File: src/rtl/seq_alu_pkg.sv
// Shared definitions for seq_alu: opcodes, FSM states and divider special-case results.
// Result-constant helpers cover operand widths up to MAX_W bits.
package seq_alu_pkg;

  localparam logic [3:0] OP_AND = 4'b0000;
  localparam logic [3:0] OP_XOR = 4'b0001;
  localparam logic [3:0] OP_ADD = 4'b0010;
  localparam logic [3:0] OP_MUL = 4'b0011;
  localparam logic [3:0] OP_OR  = 4'b0100;
  localparam logic [3:0] OP_SRA = 4'b0101;
  localparam logic [3:0] OP_SUB = 4'b0110;
  localparam logic [3:0] OP_SLL = 4'b0111;
  localparam logic [3:0] OP_DIV = 4'b1000;
  localparam logic [3:0] OP_REM = 4'b1001;

  typedef enum logic [1:0] {
    IDLE = 2'd0,
    BUSY = 2'd1,
    DONE = 2'd2
  } state_e;

  localparam int MAX_W = 256;

  // Quotient for divide-by-zero: all ones in the low w bits.
  function automatic logic [MAX_W-1:0] all_ones_w(input int w);
    return {MAX_W{1'b1}} >> (MAX_W - w);
  endfunction

  // Most-negative w-bit value; also the quotient of the min/-1 overflow case.
  function automatic logic [MAX_W-1:0] min_neg_w(input int w);
    logic [MAX_W-1:0] one;
    one    = '0;
    one[0] = 1'b1;
    return one << (w - 1);
  endfunction

endpackage

File: src/rtl/seq_alu_div.sv
// Iterative signed restoring divider: one quotient bit per cycle on magnitudes, sign fix-up
// applied combinationally to the final step so the result is ready as done_o is high.
module seq_alu_div
  import seq_alu_pkg::*;
#(
  parameter  int WIDTH = 32,
  localparam int CW    = $clog2(WIDTH)
) (
  input  logic             clk_i,
  input  logic             rst_i,
  input  logic             start_i,
  input  logic [WIDTH-1:0] a_i,
  input  logic [WIDTH-1:0] b_i,
  output logic             done_o,
  output logic [WIDTH-1:0] quot_o,
  output logic [WIDTH-1:0] rem_o
);

  localparam logic [WIDTH-1:0] ALL_ONES = WIDTH'(all_ones_w(WIDTH));
  localparam logic [WIDTH-1:0] MIN_NEG  = WIDTH'(min_neg_w(WIDTH));

  function automatic logic [WIDTH-1:0] mag(input logic [WIDTH-1:0] x);
    return x[WIDTH-1] ? -x : x;
  endfunction

  logic             busy_q;
  logic [CW-1:0]    cnt_q;
  logic [WIDTH-1:0] rem_q, quo_q, dvsr_q, dvnd_q;
  logic             qneg_q, rneg_q, dz_q, ovf_q;
  logic [WIDTH:0]   shifted, trial;
  logic [WIDTH-1:0] rem_n, quo_n;

  assign done_o = busy_q && (cnt_q == CW'(WIDTH - 1));

  always_comb begin
    shifted = {rem_q, quo_q[WIDTH-1]};
    trial   = shifted - {1'b0, dvsr_q};
    if (trial[WIDTH]) begin
      rem_n = shifted[WIDTH-1:0];
      quo_n = {quo_q[WIDTH-2:0], 1'b0};
    end else begin
      rem_n = trial[WIDTH-1:0];
      quo_n = {quo_q[WIDTH-2:0], 1'b1};
    end
    if (dz_q) begin
      quot_o = ALL_ONES;
      rem_o  = dvnd_q;
    end else if (ovf_q) begin
      quot_o = MIN_NEG;
      rem_o  = '0;
    end else begin
      quot_o = qneg_q ? -quo_n : quo_n;
      rem_o  = rneg_q ? -rem_n : rem_n;
    end
  end

  always_ff @(posedge clk_i or negedge rst_i) begin
    if (!rst_i) begin
      busy_q <= 1'b0;
      cnt_q  <= '0;
      rem_q  <= '0;
      quo_q  <= '0;
      dvsr_q <= '0;
      dvnd_q <= '0;
      qneg_q <= 1'b0;
      rneg_q <= 1'b0;
      dz_q   <= 1'b0;
      ovf_q  <= 1'b0;
    end else if (start_i) begin
      busy_q <= 1'b1;
      cnt_q  <= '0;
      rem_q  <= '0;
      quo_q  <= mag(a_i);
      dvsr_q <= mag(b_i);
      dvnd_q <= a_i;
      qneg_q <= a_i[WIDTH-1] ^ b_i[WIDTH-1];
      rneg_q <= a_i[WIDTH-1];
      dz_q   <= (b_i == '0);
      ovf_q  <= (a_i == MIN_NEG) && (b_i == ALL_ONES);
    end else if (busy_q) begin
      rem_q  <= rem_n;
      quo_q  <= quo_n;
      cnt_q  <= cnt_q + 1'b1;
      if (done_o) busy_q <= 1'b0;
    end
  end

endmodule

File: src/rtl/seq_alu.sv
// Multi-cycle ALU with valid/ready handshakes; MUL is iterative shift-add over WIDTH cycles.
// Define SEQ_ALU_DIV_EN to build in the iterative signed divider (DIV/REM opcodes).
module seq_alu
  import seq_alu_pkg::*;
#(
  parameter  int WIDTH = 32,
  localparam int SHW   = $clog2(WIDTH)
) (
  input  logic             clk_i,
  input  logic             rst_i,
  input  logic             valid_i,
  output logic             ready_o,
  input  logic [3:0]       ALUCtrl_i,
  input  logic [WIDTH-1:0] data1_i,
  input  logic [WIDTH-1:0] data2_i,
  output logic             valid_o,
  input  logic             ready_i,
  output logic [WIDTH-1:0] data_o,
  output logic             Zero_o
);

  function automatic logic signed [WIDTH-1:0] simple_op(input logic [3:0] op,
                                                       input logic signed [WIDTH-1:0] a,
                                                       input logic signed [WIDTH-1:0] b);
    logic signed [WIDTH-1:0] r;
    r = '0;
    case (op)
      OP_AND:  r = a & b;
      OP_XOR:  r = a ^ b;
      OP_ADD:  r = a + b;
      OP_OR:   r = a | b;
      OP_SRA:  r = a >>> b[SHW-1:0];
      OP_SUB:  r = a - b;
      OP_SLL:  r = a << b[SHW-1:0];
      default: r = '0;
    endcase
    return r;
  endfunction

  state_e                  state_q, state_d;
  logic [3:0]              op_q;
  logic signed [WIDTH-1:0] a_q, b_q, acc_q, res_q;
  logic signed [WIDTH-1:0] acc_next, long_res;
  logic [SHW-1:0]          cnt_q;
  logic                    accept, div_op, long_op, last_step, div_done;

  assign accept   = valid_i && (state_q == IDLE);
  assign acc_next = b_q[0] ? acc_q + a_q : acc_q;

`ifdef SEQ_ALU_DIV_EN
  logic             div_start;
  logic [WIDTH-1:0] div_quot, div_rem;

  assign div_op    = (ALUCtrl_i == OP_DIV) || (ALUCtrl_i == OP_REM);
  assign div_start = accept && div_op;

  seq_alu_div #(.WIDTH(WIDTH)) u_div (
    .clk_i   (clk_i),
    .rst_i   (rst_i),
    .start_i (div_start),
    .a_i     (data1_i),
    .b_i     (data2_i),
    .done_o  (div_done),
    .quot_o  (div_quot),
    .rem_o   (div_rem)
  );

  always_comb begin
    long_res = acc_next;
    if (op_q == OP_DIV)      long_res = $signed(div_quot);
    else if (op_q == OP_REM) long_res = $signed(div_rem);
  end
`else
  assign div_op   = 1'b0;
  assign div_done = 1'b0;
  assign long_res = acc_next;
`endif

  assign long_op   = (ALUCtrl_i == OP_MUL) || div_op;
  // MUL finishes on its own step count; DIV/REM follow the divider's done strobe.
  assign last_step = (op_q == OP_MUL) ? (cnt_q == SHW'(WIDTH - 1)) : div_done;

  assign ready_o = (state_q == IDLE);
  assign valid_o = (state_q == DONE);
  assign data_o  = res_q;
  assign Zero_o  = (res_q == '0);

  always_comb begin
    state_d = state_q;
    case (state_q)
      IDLE:    if (valid_i) state_d = long_op ? BUSY : DONE;
      BUSY:    if (last_step) state_d = DONE;
      DONE:    if (ready_i) state_d = IDLE;
      default: state_d = IDLE;
    endcase
  end

  always_ff @(posedge clk_i or negedge rst_i) begin
    if (!rst_i) state_q <= IDLE;
    else        state_q <= state_d;
  end

  always_ff @(posedge clk_i or negedge rst_i) begin
    if (!rst_i) begin
      op_q  <= '0;
      a_q   <= '0;
      b_q   <= '0;
      acc_q <= '0;
      res_q <= '0;
      cnt_q <= '0;
    end else begin
      case (state_q)
        IDLE: if (valid_i) begin
          op_q  <= ALUCtrl_i;
          a_q   <= data1_i;
          b_q   <= data2_i;
          acc_q <= '0;
          cnt_q <= '0;
          if (!long_op) res_q <= simple_op(ALUCtrl_i, data1_i, data2_i);
        end
        BUSY: begin
          // Multiplicand walks left, multiplier walks right one bit per step.
          acc_q <= acc_next;
          a_q   <= a_q << 1;
          b_q   <= b_q >> 1;
          cnt_q <= cnt_q + 1'b1;
          if (last_step) res_q <= long_res;
        end
        default: ;
      endcase
    end
  end

endmodule

File: config.mk
export PLATFORM = asap7
export DESIGN_NAME = seq_alu
export DESIGN_NICKNAME = d
export VERILOG_FILES = /design/src/rtl/seq_alu_pkg.sv /design/src/rtl/seq_alu_div.sv /design/src/rtl/seq_alu.sv
export SDC_FILE = /design/constraint.sdc
export NUM_CORES = 1
export LEC_CHECK = 0
export BUFFER_PORTS_ARGS = -buffer_cell BUFx2_ASAP7_75t_R
export CAP_MARGIN = 20
export CORE_MARGIN = 1
export CORE_UTILIZATION = 50
export CORNER = TC
export DETAILED_ROUTE_END_ITERATION = 10
export PLACE_DENSITY = 0.79
export SKIP_CTS_REPAIR_TIMING = 1
export SLEW_MARGIN = 10
export SYNTH_ARGS = -nofsm -noshare
export SYNTH_HDL_FRONTEND = slang
export SYNTH_HIERARCHICAL = 1
export SYNTH_MINIMUM_KEEP_SIZE = 0
export SYNTH_SLANG_ARGS = --single-unit
File: constraint.sdc
# times in ps, capacitances in fF
create_clock -name clk_i -period 633 [get_ports clk_i]
set_input_delay 63.3 -clock clk_i [delete_from_list [all_inputs] [get_ports clk_i]]
set_output_delay 63.3 -clock clk_i [all_outputs]
set_load 5 [all_outputs]
# Word level (Yosys, flattened, before mapping)
# Index checks and enable logic that the tools add are counted.
# op_classes
add_sub_neg,4
n_eq_ne,15
shifts,2
muxes,20
bitwise_logic,3
n_reduce_logical,8
# ops
operator,count
one-hot mux 32 bit (2 select lines),4
two-way mux 32 bit,7
one-hot mux 32 bit (7 select lines),1
adder 32 bit,2
bitwise AND 32 bit,1
logical NOT 32 bit,1
bitwise OR 32 bit,1
left shift 32 x 5 -> 32 bit,1
>>> shifter 32 x 5 -> 32 bit,1
subtractor 32 bit,1
bitwise XOR 32 bit,1
equality test 4 x 3 -> 1 bit (second input constant),4
equality test 4 x 2 -> 1 bit (second input constant),3
one-hot mux 5 bit (2 select lines),1
two-way mux 2 bit,4
inequality test 2 bit (second input constant),3
one-hot mux 2 bit (3 select lines),1
adder 5 x 1 -> 5 bit (second input constant),1
equality test 5 bit (second input constant),1
two-way mux 5 bit,1
equality test 4 x 1 -> 1 bit (second input constant),1
logical NOT 4 bit,1
AND reduction 2 bit,2
AND reduction 4 bit,1
7 further kinds,7
# totals
reg_bits,139
inputBits,72
word_cells,59

# Longest topological paths before layout
# Gate-level depths: netlist (run 1).
# logic_depth
ltp_word,5
ltp_mapped,18
mapped_depth_nobuf,16

# Least setup slack after synthesis (run 1)
# No wires, ideal clock.
# synth_timing
kind,input to register
startpoint,in ALUCtrl_i[1]
endpoint,"reg res_q[14], in the netlist data_o[14]"
setup_ps,25.8
arrival_ps,568.6
path_slack_ps,38.6
cell_stages,18
n_path_buf,3
cell_sequence,BUFx2 INVx1 OR4x1 BUFx2 BUFx2 NAND2x1 XNOR2x2 FAx1 INVx1 OAI22x1 AND4x1 OA211x2 AND3x1 OR3x1 XNOR2x2 OA21x2 OA211x2 AOI21x1
# synth_via
elab_chain_cells,5
# synth_lines
item,line_no,rtl
start: declaration,seq_alu.sv:13,"input logic [3:0] ALUCtrl_i,"
"equality test 4 x 3 -> 1 bit, or another cell as far along",seq_alu.sv:27,case (op)
one-hot mux 32 bit (7 select lines),seq_alu.sv:27,
two-way mux 32 bit,seq_alu.sv:119,"if (!long_op) res_q <= simple_op(ALUCtrl_i, data1_i, data2_i);"
two-way mux 32 bit,seq_alu.sv:113,IDLE: if (valid_i) begin
one-hot mux 32 bit (2 select lines),seq_alu.sv:112,case (state_q)
end signal: assignment,seq_alu.sv:119,
end signal: assignment,seq_alu.sv:127,if (last_step) res_q <= long_res;
end: declaration,seq_alu.sv:42,"logic signed [WIDTH-1:0] a_q, b_q, acc_q, res_q;"
# Several ways; a longest one is shown, not always the timed one. The select of a mux whose other input is x is not followed.
# A chain may end at the register's enable or synchronous reset.

# Worst setup path after layout (run 1)
# layout_timing
startpoint,reg a_q[0]
endpoint,"reg res_q[23], in the netlist data_o[23]"
# layout_via
elab_chain_cells,4
# layout_lines
item,line_no,rtl
start: declaration,seq_alu.sv:42,
start signal: assignment,seq_alu.sv:115,a_q <= data1_i;
start signal: assignment,seq_alu.sv:124,a_q <= a_q << 1;
adder 32 bit,seq_alu.sv:48,assign acc_next = b_q[0] ? acc_q + a_q : acc_q;
two-way mux 32 bit,seq_alu.sv:48,
two-way mux 32 bit,seq_alu.sv:127,
one-hot mux 32 bit (2 select lines),seq_alu.sv:112,
# No other way between the ends. The select of a mux whose other input is x is not followed.

==> reports/summary.txt, run 1 <==
Final worst path period share = 0.926
Synthesized area per cell = 0.117 um2
Worst Setup Slack, final = 46.8 ps
Die Y-Extent = 25.2 um
Number of flip-flops and latches in the synthesized netlist = 139
Critical path class = register to register
Pin count of the biggest net entering global routing = 97
Count of warnings emitted by yosys = 32
Count of endpoints failing setup in the final report = 0
1st-iter DRT viols = 568
Max-capacitance violation count = 0
Clock network fraction of design power = 0.214
Power spent charging and discharging nets = 0.665 mW
DRC viols = 0
Global-route wire length before repair = 11,100 um
Clock tree root driver cell = BUFx8
Routability congestion estimate from global placement = 0.669
Number of max-slew violations in the final report = 0
Relative contribution of combinational cells to total power = 0.516
Worst slack after detailed placement = 49.9 ps
Leftover overflow at the end of global routing = 0
Pre-Repair DR Iteration Count = 4
Post-Place Cell Area = 276 um2
Synth Instances = 2,289
Status = completed
WL/cell = 2.92 um
Worst path required time = 688 ps
Clock Sink Count = 139
CTS tree = built
Worst-case headroom to the max-slew limit = 0.119
Achievable frequency = 1710 MHz
Worst path arrival time = 641 ps
Highest fanout seen on the critical path = 5
Maximum ir drop on the vdd rail = 2.79 mV
Area enclosed by the die boundary = 635 um2
Worst-case hold slack = 3.66 ps
Initial core utilization = 0.507
DR vias/cell = 8.97
Hold/Removal Path Class = primary input to register
Proportion of synthesized flip-flops having asynchronous set or reset = 1.00
Worst-margin pin slew = 282 ps
Number of placement rows = 85
Post-detailed-placement half-perimeter wirelength = 5820 um
Sequential fraction of the synthesis area = 0.196
Layout Skew = 14.3 ps
Number of buffers added on ports = 106
Ratio of cells with drive above 1 in the final layout = 0.383
Synth Cell Area = 269 um2
Routed via count = 22,900
Net count, final = 2,450
Setup repair after global routing missed its margin = no
Leakage power = 217 nW
Sequential group share of total power = 0.269
Area growth from synthesis to layout = 5.17%
Clock-pin slew on the worst setup and hold paths = 14 ps
Startpoint Class = register
Final TNS setup = 0 ps
Setup crit end kind = register
Area of the core = 530 um2
Ratio of total power to cell area = 5740 nW/um2
Internal portion of total power = 0.959 mW
Final critical path time including I/O delays and setup = 586 ps
Sw Ratio = 0.409
Number of unique standard cell types used by synthesis = 45
Htree depth = 4
Antenna viol nets, final = 0
Overall routed net length = 7470 um
Main synth FF type = DFFASRHQNx1
Count of final hold-check violations = 0
I/O pin total = 107
Clock buffers created by TritonCTS = 17
GRT Util Overall = 0.137
Die span in x = 25.2 um
Insertion delay to the later sink of the worst-skew pair = 86 ps
Vias in the first global route = 19,700
Clk buf depth = 2
Final instance area = 283 um2
Total inserted antenna cells = 0
-- logic make-up after synthesis --
group | count (synthesis) | share of synthesized area
other cells | 1 | 0.000163
flops | 139 | 0.196
compound gates | 878 | 0.367
buf+inv | 352 | 0.0811
xor+xnor | 145 | 0.0867
simple gates | 729 | 0.246
fa+ha+maj | 45 | 0.0228
-- final cells by class --
class	count	area [um2]
inverters	140	6.12
clock buffers	23	6.50
flip-flops and latches	139	52.7
fillers	2684	248
multi-input cells	1797	194
tie cells	139	6.08
repair buffers	141	11.5
well taps	170	4.96
clock inverters	7	0.627
-- synth_stat cells (91+ instances only) --
| library cell | n | area, um2 |
|---|---|---|
| AND2x2 | 163 | 14.3 |
| BUFx2 | 208 | 15.2 |
| OA211x2 | 162 | 18.9 |
| NAND2x1 | 139 | 12.2 |
| INVx1 | 140 | 6.12 |
| AO21x1 | 257 | 22.5 |
| AOI21x1 | 140 | 16.3 |
| OA21x2 | 125 | 12.8 |
| XNOR2x2 | 91 | 14.6 |
| OR3x1 | 96 | 8.40 |
| DFFASRHQNx1 | 139 | 52.7 |
| NOR2x1 | 107 | 9.36 |
-- metal layers --
| layer | up-vias | part of all wire | wire, um | global-route usage |
|---|---|---|---|---|
| M1 | 8174 | - | - | - |
| M2 | 12400 | 0.31 | 2340 | 0.315 |
| M3 | 2137 | 0.48 | 3610 | 0.273 |
| M4 | 225 | 0.16 | 1230 | 0.0452 |
| M5 | 4 | 0.037 | 278 | 0.0362 |
| M6 | 0 | 0.00054 | 4 | 0 |
| M7 | - | 0 | 0 | 0 |
-- path summary, 6_finish.rpt --
check	from	end	slack (ps)	depth (start not counted)
worst max-delay path	a_q[0]	data_o[23]	47	16
worst min-delay path	ready_i	state_q[1]	4	3
worst max register to register	a_q[0]	data_o[23]	47	16
worst min register to register	b_q[27]	b_q[27]	57	1
max in group asynchronous	rst_i	b_q[26]	458	3
min in group asynchronous	rst_i	b_q[7]	7	2
-- worst max-delay path, stage by stage (launching register included) --
cell and delay [ps]:
DFFASRHQNx1 70, NOR2x1 21, FAx1 28, INVx1 21, FAx1 28, MAJx2 36, MAJx2 32, OA33x2 45
OR4x1 44, AO211x2 35, AO211x2 29, NAND2x1 19, XNOR2x2 39, AND2x2 20, XNOR2x2 33, AO221x1 28
OA211x2 27
-- sequential cells by signal, summed over array words and instances, names as in the netlist --
signal   flops
op_q         4
cnt_q        5
b_q         32
acc_q       32
data_o      32
state_q      2
a_q         32
-- cell usage in the layout (no fill, tap or decap), types with 9 or more instances in the layout --
master       netlist  routed
AND2x2           163     163
AND3x1            78      78
AND4x1            20      20
AO21x1           257     257
AO221x1           23      23
AO22x1            10      10
AO32x1            18      18
AOI211x1          15      15
AOI21x1          140     140
BUFx16f            0      16
BUFx2            208     105
BUFx3              1      27
DFFASRHQNx1      139     139
INVx1            140     140
MAJx2             42      42
NAND2x1          139     139
NAND3x1           15      15
NOR2x1           107     107
OA211x2          162     162
OA21x2           125     125
OA222x2           13      13
OA22x2            11      11
OAI21x1           61      61
OAI22x1            9       9
OR2x2             65      65
OR3x1             96      96
OR4x1             29      29
TIEHIx1            1     139
XNOR2x2           91      91
XOR2x2            50      50
-- through the flow --
stage | util | power [mW] | instances
after floorplan | - | 1.15 | 2427
after global placement | 0.520 | 1.25 | 2525
after detailed placement | 0.520 | 1.27 | 2525
after global routing | 0.533 | 1.67 | 2556
final | 0.533 | 1.62 | 2556
after CTS | 0.533 | 1.61 | 2555
-- power by group through the flow --
stage	Combinational, mW	Clock, mW	Sequential [mW]
global route	0.867	0.356	0.442
finish	0.839	0.348	0.437
CTS	0.830	0.348	0.435
floorplan	0.766	0	0.389
detailed placement	0.827	0	0.439
global placement	0.817	0	0.437
(Power assumes the default switching activity.)
==> run 2, diff against run 1 <==
Settings changed: CORE_UTILIZATION 50 to 25, CTS_BUF_LIST set to BUFx16f_ASAP7_75t_R, PLACE_DENSITY 0.79 to 0.52.
==> run 2 against run 1 <==
Net effect:
- sequential share of layout area is 0.29 points lower
- cell count is 5.6% higher
- global-route usage is 5.2 points lower
- routed wire length is 19% higher
- critical path type unchanged
- flip-flop and latch count stayed put
- combinational power is 1% higher
- critical endpoint unchanged
- non-clock buffer count is 9 higher
==> reports/summary.txt, run 2 (same netlist as run 1, synthesis figures left out) <==
Status = completed
WL/cell = 3.29 um
Leakage power = 218 nW
R2r worst-path depth = 16
Area enclosed by the die boundary = 1210 um2
Final TNS setup = 0 ps
Antenna viol nets, final = 0
Htree depth = 4
Worst-case headroom to the max-slew limit = 0.191
Final standard cell utilization of the core = 0.269
Overall routed net length = 8870 um
Area growth from synthesis to layout = 6.82%
Final worst path period share = 0.920
Filler-free cell count of the finished design = 2,700
Power spent charging and discharging nets = 0.685 mW
Hold/Removal Path Class = primary input to register
Critical path class = register to register
M2 wire length = 3720 um
Setup repair after global routing missed its margin = no
Worst path arrival time = 626 ps
Net count, final = 2,459
Instance count along the most critical hold path = 3
Die Y-Extent = 34.8 um
CTS tree = built
Hold worst-path end = state_q[1]
Cell type group with the largest total delay on the critical path = compound AO/OA/AOI/OAI gates
Leftover overflow at the end of global routing = 0
Setup crit end kind = register
Count of endpoints failing setup in the final report = 0
Clock tree root driver cell = BUFx16f
Max-capacitance violation count = 0
I/O pin total = 107
Origin of the worst min-delay path = ready_i
Leading cell types in the layout, fill and taps excluded = AO21x1 (257), AND2x2 (163), OA211x2 (162), AOI21x1 (140)
Wire length on M3 = 4270 um
Worst setup path startpoint = a_q[0]
Clock Sink Count = 139
Die span in x = 34.8 um
Worst Setup Slack, final = 50.6 ps
Area of the core = 1070 um2
Number of placement rows = 121
Relative contribution of combinational cells to total power = 0.526
Achievable frequency = 1720 MHz
GRT Util Overall = 0.0852
Clock buffers created by TritonCTS = 17
Layout Skew = 11.7 ps
Dpl cells = 2,668
Clock network fraction of design power = 0.202
Sw Ratio = 0.424
Capture point of the worst reg-to-reg path = data_o[23]
DRC viols = 0
Internal portion of total power = 0.931 mW
Start of the worst register-to-register path = a_q[0]
Critical path cell sequence = NOR2x1 > FAx1 > INVx1 > FAx1 > MAJx2 > MAJx2 > OA33x2 > OR4x1 > AO211x2 > AO211x2 > NAND2x1 > XNOR2x2 > AND2x2 > XNOR2x2 > AO221x1 > OA211x2
Highest fanout seen on the critical path = 5
Number of fill cells in the layout = 5,110
Number of buffers added on ports = 106
Largest incremental delay on the critical path = 70 ps
Insertion delay to the later sink of the worst-skew pair = 68 ps
Number of max-slew violations in the final report = 0
Sum of M4 wire segment lengths after detailed routing = 736 um
Post-detailed-placement half-perimeter wirelength = 6970 um
Number of buffer and inverter instances along the worst setup path = 1
Worst path required time = 677 ps
1st-iter DRT viols = 646
Worst-margin pin slew = 259 ps
Sequential group share of total power = 0.272
Routability congestion estimate from global placement = 0.608
Total inserted antenna cells = 0
Clock-pin slew on the worst setup and hold paths = 12 ps
DR vias/cell = 8.53
Routed via count = 23,000
Ratio of cells with drive above 1 in the final layout = 0.387
Pin count of the biggest net entering global routing = 90
Startpoint Class = register
Vias in the first global route = 19,400
Ratio of total power to cell area = 5630 nW/um2
Setup slack, reg-to-reg = 51 ps
Clk buf depth = 2
Pre-Repair DR Iteration Count = 4
Count of final hold-check violations = 0
Initial core utilization = 0.252
Most frequent standard cell in the layout excluding fill and tap cells = AO21x1
Maximum ir drop on the vdd rail = 2.32 mV
Global-route wire length before repair = 12,600 um
Final critical path time including I/O delays and setup = 582 ps
Cell with the largest stage delay on the worst path = DFFASRHQNx1
Worst slack after detailed placement = 50.8 ps
[run 2: cell count changes in the layout (fill, tap and decap cells not counted), sizes merged]
cell / delta
BUF: +3
INV: +7
CKINVDC: +1
[run 2: worst reg2reg max path, delay by kind of cell (launching register included)]
| kind | cells | stage delay, ps |
|---|---|---|
| AO/OA/AOI/OAI | 5 | 168 |
| adder cells (fa/ha/maj) | 4 | 128 |
| AND/OR/NAND/NOR | 4 | 106 |
| XOR/XNOR | 2 | 72 |
| flip-flops | 1 | 70 |
| buffers and inverters | 1 | 22 |
[run 2: cell type report]
type	instances	area, um2	area share
Clock buffer	17	5.45	0.0190
Clock inverter	15	1.44	0.00503
Inverter	140	6.15	0.0214
Multi-Input combinational cell	1797	194	0.677
Sequential cell	139	52.7	0.183
Tap cell	303	8.84	0.0308
Tie cell	139	6.08	0.0212
Timing Repair Buffer	150	12.2	0.0425
[run 2: through the flow]
stage                     instance area [um2]  total power, mW  hold slack (ps)
after floorplan                           275             1.15             42.1
after global placement                    280             1.29             56.4
after detailed placement                  280             1.29             57.1
after CTS                                 287             1.62             11.8
after global routing                      287             1.67             21.0
final                                     287             1.62             24.7
[run 2: layer usage]
metal  vias to the layer above  part of all wire  track usage
M3                        1276              0.48        0.169
M6                           4                 0            0
M1                        8197                 -            -
M4                         105             0.083       0.0196
M2                       13400              0.42        0.213
M5                           4             0.016       0.0127
M7                           -           0.00034            0
[run 2: how the worst max path moves through the flow]
stage	end	slack, ps	depth (start not counted)
2_1_floorplan	data_o[14]	39	18
3_3_place_gp	data_o[23]	52	16
3_5_place_dp	data_o[23]	51	16
4_1_cts	data_o[23]	52	16
5_1_grt	data_o[23]	32	16
6_report	data_o[23]	51	16
[run 2: power by group through the flow]
stage | clock, mW | combinational, mW | sequential (mW)
6_report | 0.327 | 0.850 | 0.439
5_1_grt | 0.338 | 0.885 | 0.447
4_1_cts | 0.329 | 0.848 | 0.439
3_5_place_dp | 0 | 0.847 | 0.443
3_3_place_gp | 0 | 0.845 | 0.443
2_1_floorplan | 0 | 0.766 | 0.389
==> run 3, diff against run 2 <==
Settings changed: ABC_AREA set to 1.
==> run 3 against run 2 <==
Net effect:
- clock-buffer cell count stayed put
- sequential power rose by 19%
- design area up 6.8%
- largest power group unchanged
==> reports/summary.txt, run 3 <==
M2 wire length = 3990 um
Most frequent standard cell in the layout excluding fill and tap cells = AO21x1
Xor/xnor share of the synthesized area = 0.0395
Global-route wire length before repair = 13,500 um
Layout Skew = 15.0 ps
Worst slack after detailed placement = 48.4 ps
Total chip power = 2.01 mW
R2r worst-path depth = 6
Insertion delay to the later sink of the worst-skew pair = 73 ps
Post-Place Cell Area = 299 um2
Adder and majority cell fraction of the synthesized area = 0.00353
Synthesized area per cell = 0.108 um2
Proportion of synthesized flip-flops having asynchronous set or reset = 1.00
Synthesized-area fraction occupied by ao, oa, aoi and oai cells = 0.368
Number of unique standard cell types used by synthesis = 42
DR vias/cell = 7.94
Status = completed
Number of max-slew violations in the final report = 0
Worst-margin pin slew = 266 ps
Maximum ir drop on the vdd rail = 2.35 mV
Cell type contributing the most total cell area after synthesis = DFFASRHQNx1
Number of buffers added on ports = 106
I/O pin total = 107
Synth Cell Area = 285 um2
1st-iter DRT viols = 477
Most common cell in the synthesized netlist = AO21x1
Routed via count = 24,500
Setup crit end kind = register
Sum of M4 wire segment lengths after detailed routing = 948 um
Net count, final = 2,842
Synth Instances = 2,633
Ratio of cells with drive above 1 in the final layout = 0.230
Clk buf depth = 2
Dominant combinational cell family by area after synthesis = compound AO/OA/AOI/OAI gates
Max-capacitance violation count = 0
Filler-free cell count of the finished design = 3,091
Sequential fraction of the synthesis area = 0.185
Clock-pin slew on the worst setup and hold paths = 14 ps
Pin count of the biggest net entering global routing = 75
Achievable frequency = 1860 MHz
Dpl cells = 3,059
Internal portion of total power = 1.04 mW
Clock Sink Count = 139
Area growth from synthesis to layout = 7.71%
Vias in the first global route = 20,500
Overall routed net length = 9660 um
Ratio of total power to cell area = 6540 nW/um2
Hold/Removal Path Class = primary input to register
CTS tree = built
Sequential group share of total power = 0.260
Origin of the worst min-delay path = ALUCtrl_i[2]
Top post-synthesis cells by area = DFFASRHQNx1 (18%), AO21x1 (11%), NOR2x1 (10%)
GRT Util Overall = 0.0892
Critical path class = register to register
Total inserted antenna cells = 0
Critical path cell sequence = INVx1 > OR3x1 > AND2x2 > INVx3 > BUFx3 > AOI21x1
Instance count along the most critical hold path = 2
Initial core utilization = 0.252
Start of the worst register-to-register path = state_q[0]
Worst Setup Slack, final = 94.4 ps
Setup slack, reg-to-reg = 94 ps
Clock network fraction of design power = 0.175
Final worst path period share = 0.851
Area of the core = 1130 um2
Number of flip-flops and latches in the synthesized netlist = 139
Area enclosed by the die boundary = 1280 um2
Final standard cell utilization of the core = 0.272
Count of warnings emitted by yosys = 32
Clock tree root driver cell = BUFx16f
Largest incremental delay on the critical path = 121 ps
Die span in x = 35.8 um
Power spent charging and discharging nets = 0.961 mW
Relative contribution of combinational cells to total power = 0.564
WL/cell = 3.13 um
Final critical path time including I/O delays and setup = 539 ps
Count of endpoints failing setup in the final report = 0
Antenna viol nets, final = 0
Routability congestion estimate from global placement = 0.629
Leakage power = 231 nW
Setup repair after global routing missed its margin = no
Worst-case headroom to the max-slew limit = 0.170
Count of final hold-check violations = 0
Sw Ratio = 0.479
Top-area cell type share of the netlist area = 0.185
Hold worst-path end = op_q[2]
Post-detailed-placement half-perimeter wirelength = 7760 um
Pre-Repair DR Iteration Count = 4
Top post-synthesis cells by count = AO21x1 (349), NOR2x1 (324), INVx1 (299)
Number of placement rows = 124
Worst-case hold slack = 23.1 ps
DRC viols = 0
Final instance area = 307 um2
Final TNS setup = 0 ps
Leftover overflow at the end of global routing = 0
Highest fanout seen on the critical path = 50
Main synth FF type = DFFASRHQNx1
Htree depth = 4
Leading cell types in the layout, fill and taps excluded = AO21x1 (349), NOR2x1 (324), INVx1 (293), NAND2x1 (253), AND2x2 (204)
Share of synthesized cell area in and, or, nand and nor gates = 0.313
Cell with the largest stage delay on the worst path = DFFASRHQNx1
Clock buffers created by TritonCTS = 17
Wire length on M3 = 4480 um
Die Y-Extent = 35.8 um
Startpoint Class = register
Worst path arrival time = 579 ps
Worst path required time = 673 ps
Capture point of the worst reg-to-reg path = b_q[13]
## run 3: cell type report
| cell class | count | area [um2] |
|---|---|---|
| timing repair buffer | 144 | 11.5 |
| fill | 5460 | 821 |
| tap | 311 | 9.07 |
| tie | 139 | 6.08 |
| sequential | 139 | 52.7 |
| inverter | 306 | 13.6 |
| clock buffer | 17 | 5.45 |
| multi-input combinational | 2020 | 206 |
| clock inverter | 15 | 2.26 |
## run 3: how the worst max path moves through the flow
stage	start	to	slack, ps
CTS	state_q[0]	data_o[31]	86
finish	state_q[0]	b_q[13]	94
global route	state_q[0]	data_o[31]	76
detailed placement	ALUCtrl_i[1]	data_o[14]	48
global placement	ALUCtrl_i[2]	data_o[14]	48
floorplan	ALUCtrl_i[2]	data_o[14]	122
## run 3: power groups by stage
stage / clock [mW] / combinational (mW) / sequential, mW
floorplan: 0 / 0.962 / 0.498
global placement: 0 / 1.13 / 0.525
detailed placement: 0 / 1.13 / 0.526
CTS: 0.356 / 1.13 / 0.521
global route: 0.367 / 1.18 / 0.530
finish: 0.352 / 1.13 / 0.522
## run 3: logic make-up after synthesis
group	after synthesis
compound gates	976
flops	139
simple gates	968
buf+inv	473
fa+ha+maj	6
other cells	1
xor+xnor	70
## run 3: worst max-delay path: cells and delay by family (launching register included)
| family | cells | cell delay (ps) |
|---|---|---|
| AND/OR/NAND/NOR | 2 | 94 |
| AO/OA/AOI/OAI | 1 | 23 |
| buffers and inverters | 3 | 239 |
| flip-flops | 1 | 121 |
## run 3: routing by layer
| layer | GRT usage | vias up |
|---|---|---|
| M5 | 0.0178 | 2 |
| M6 | 0 | 2 |
| M1 | - | 8928 |
| M7 | 0 | - |
| M3 | 0.171 | 1447 |
| M4 | 0.0277 | 125 |
| M2 | 0.219 | 14000 |
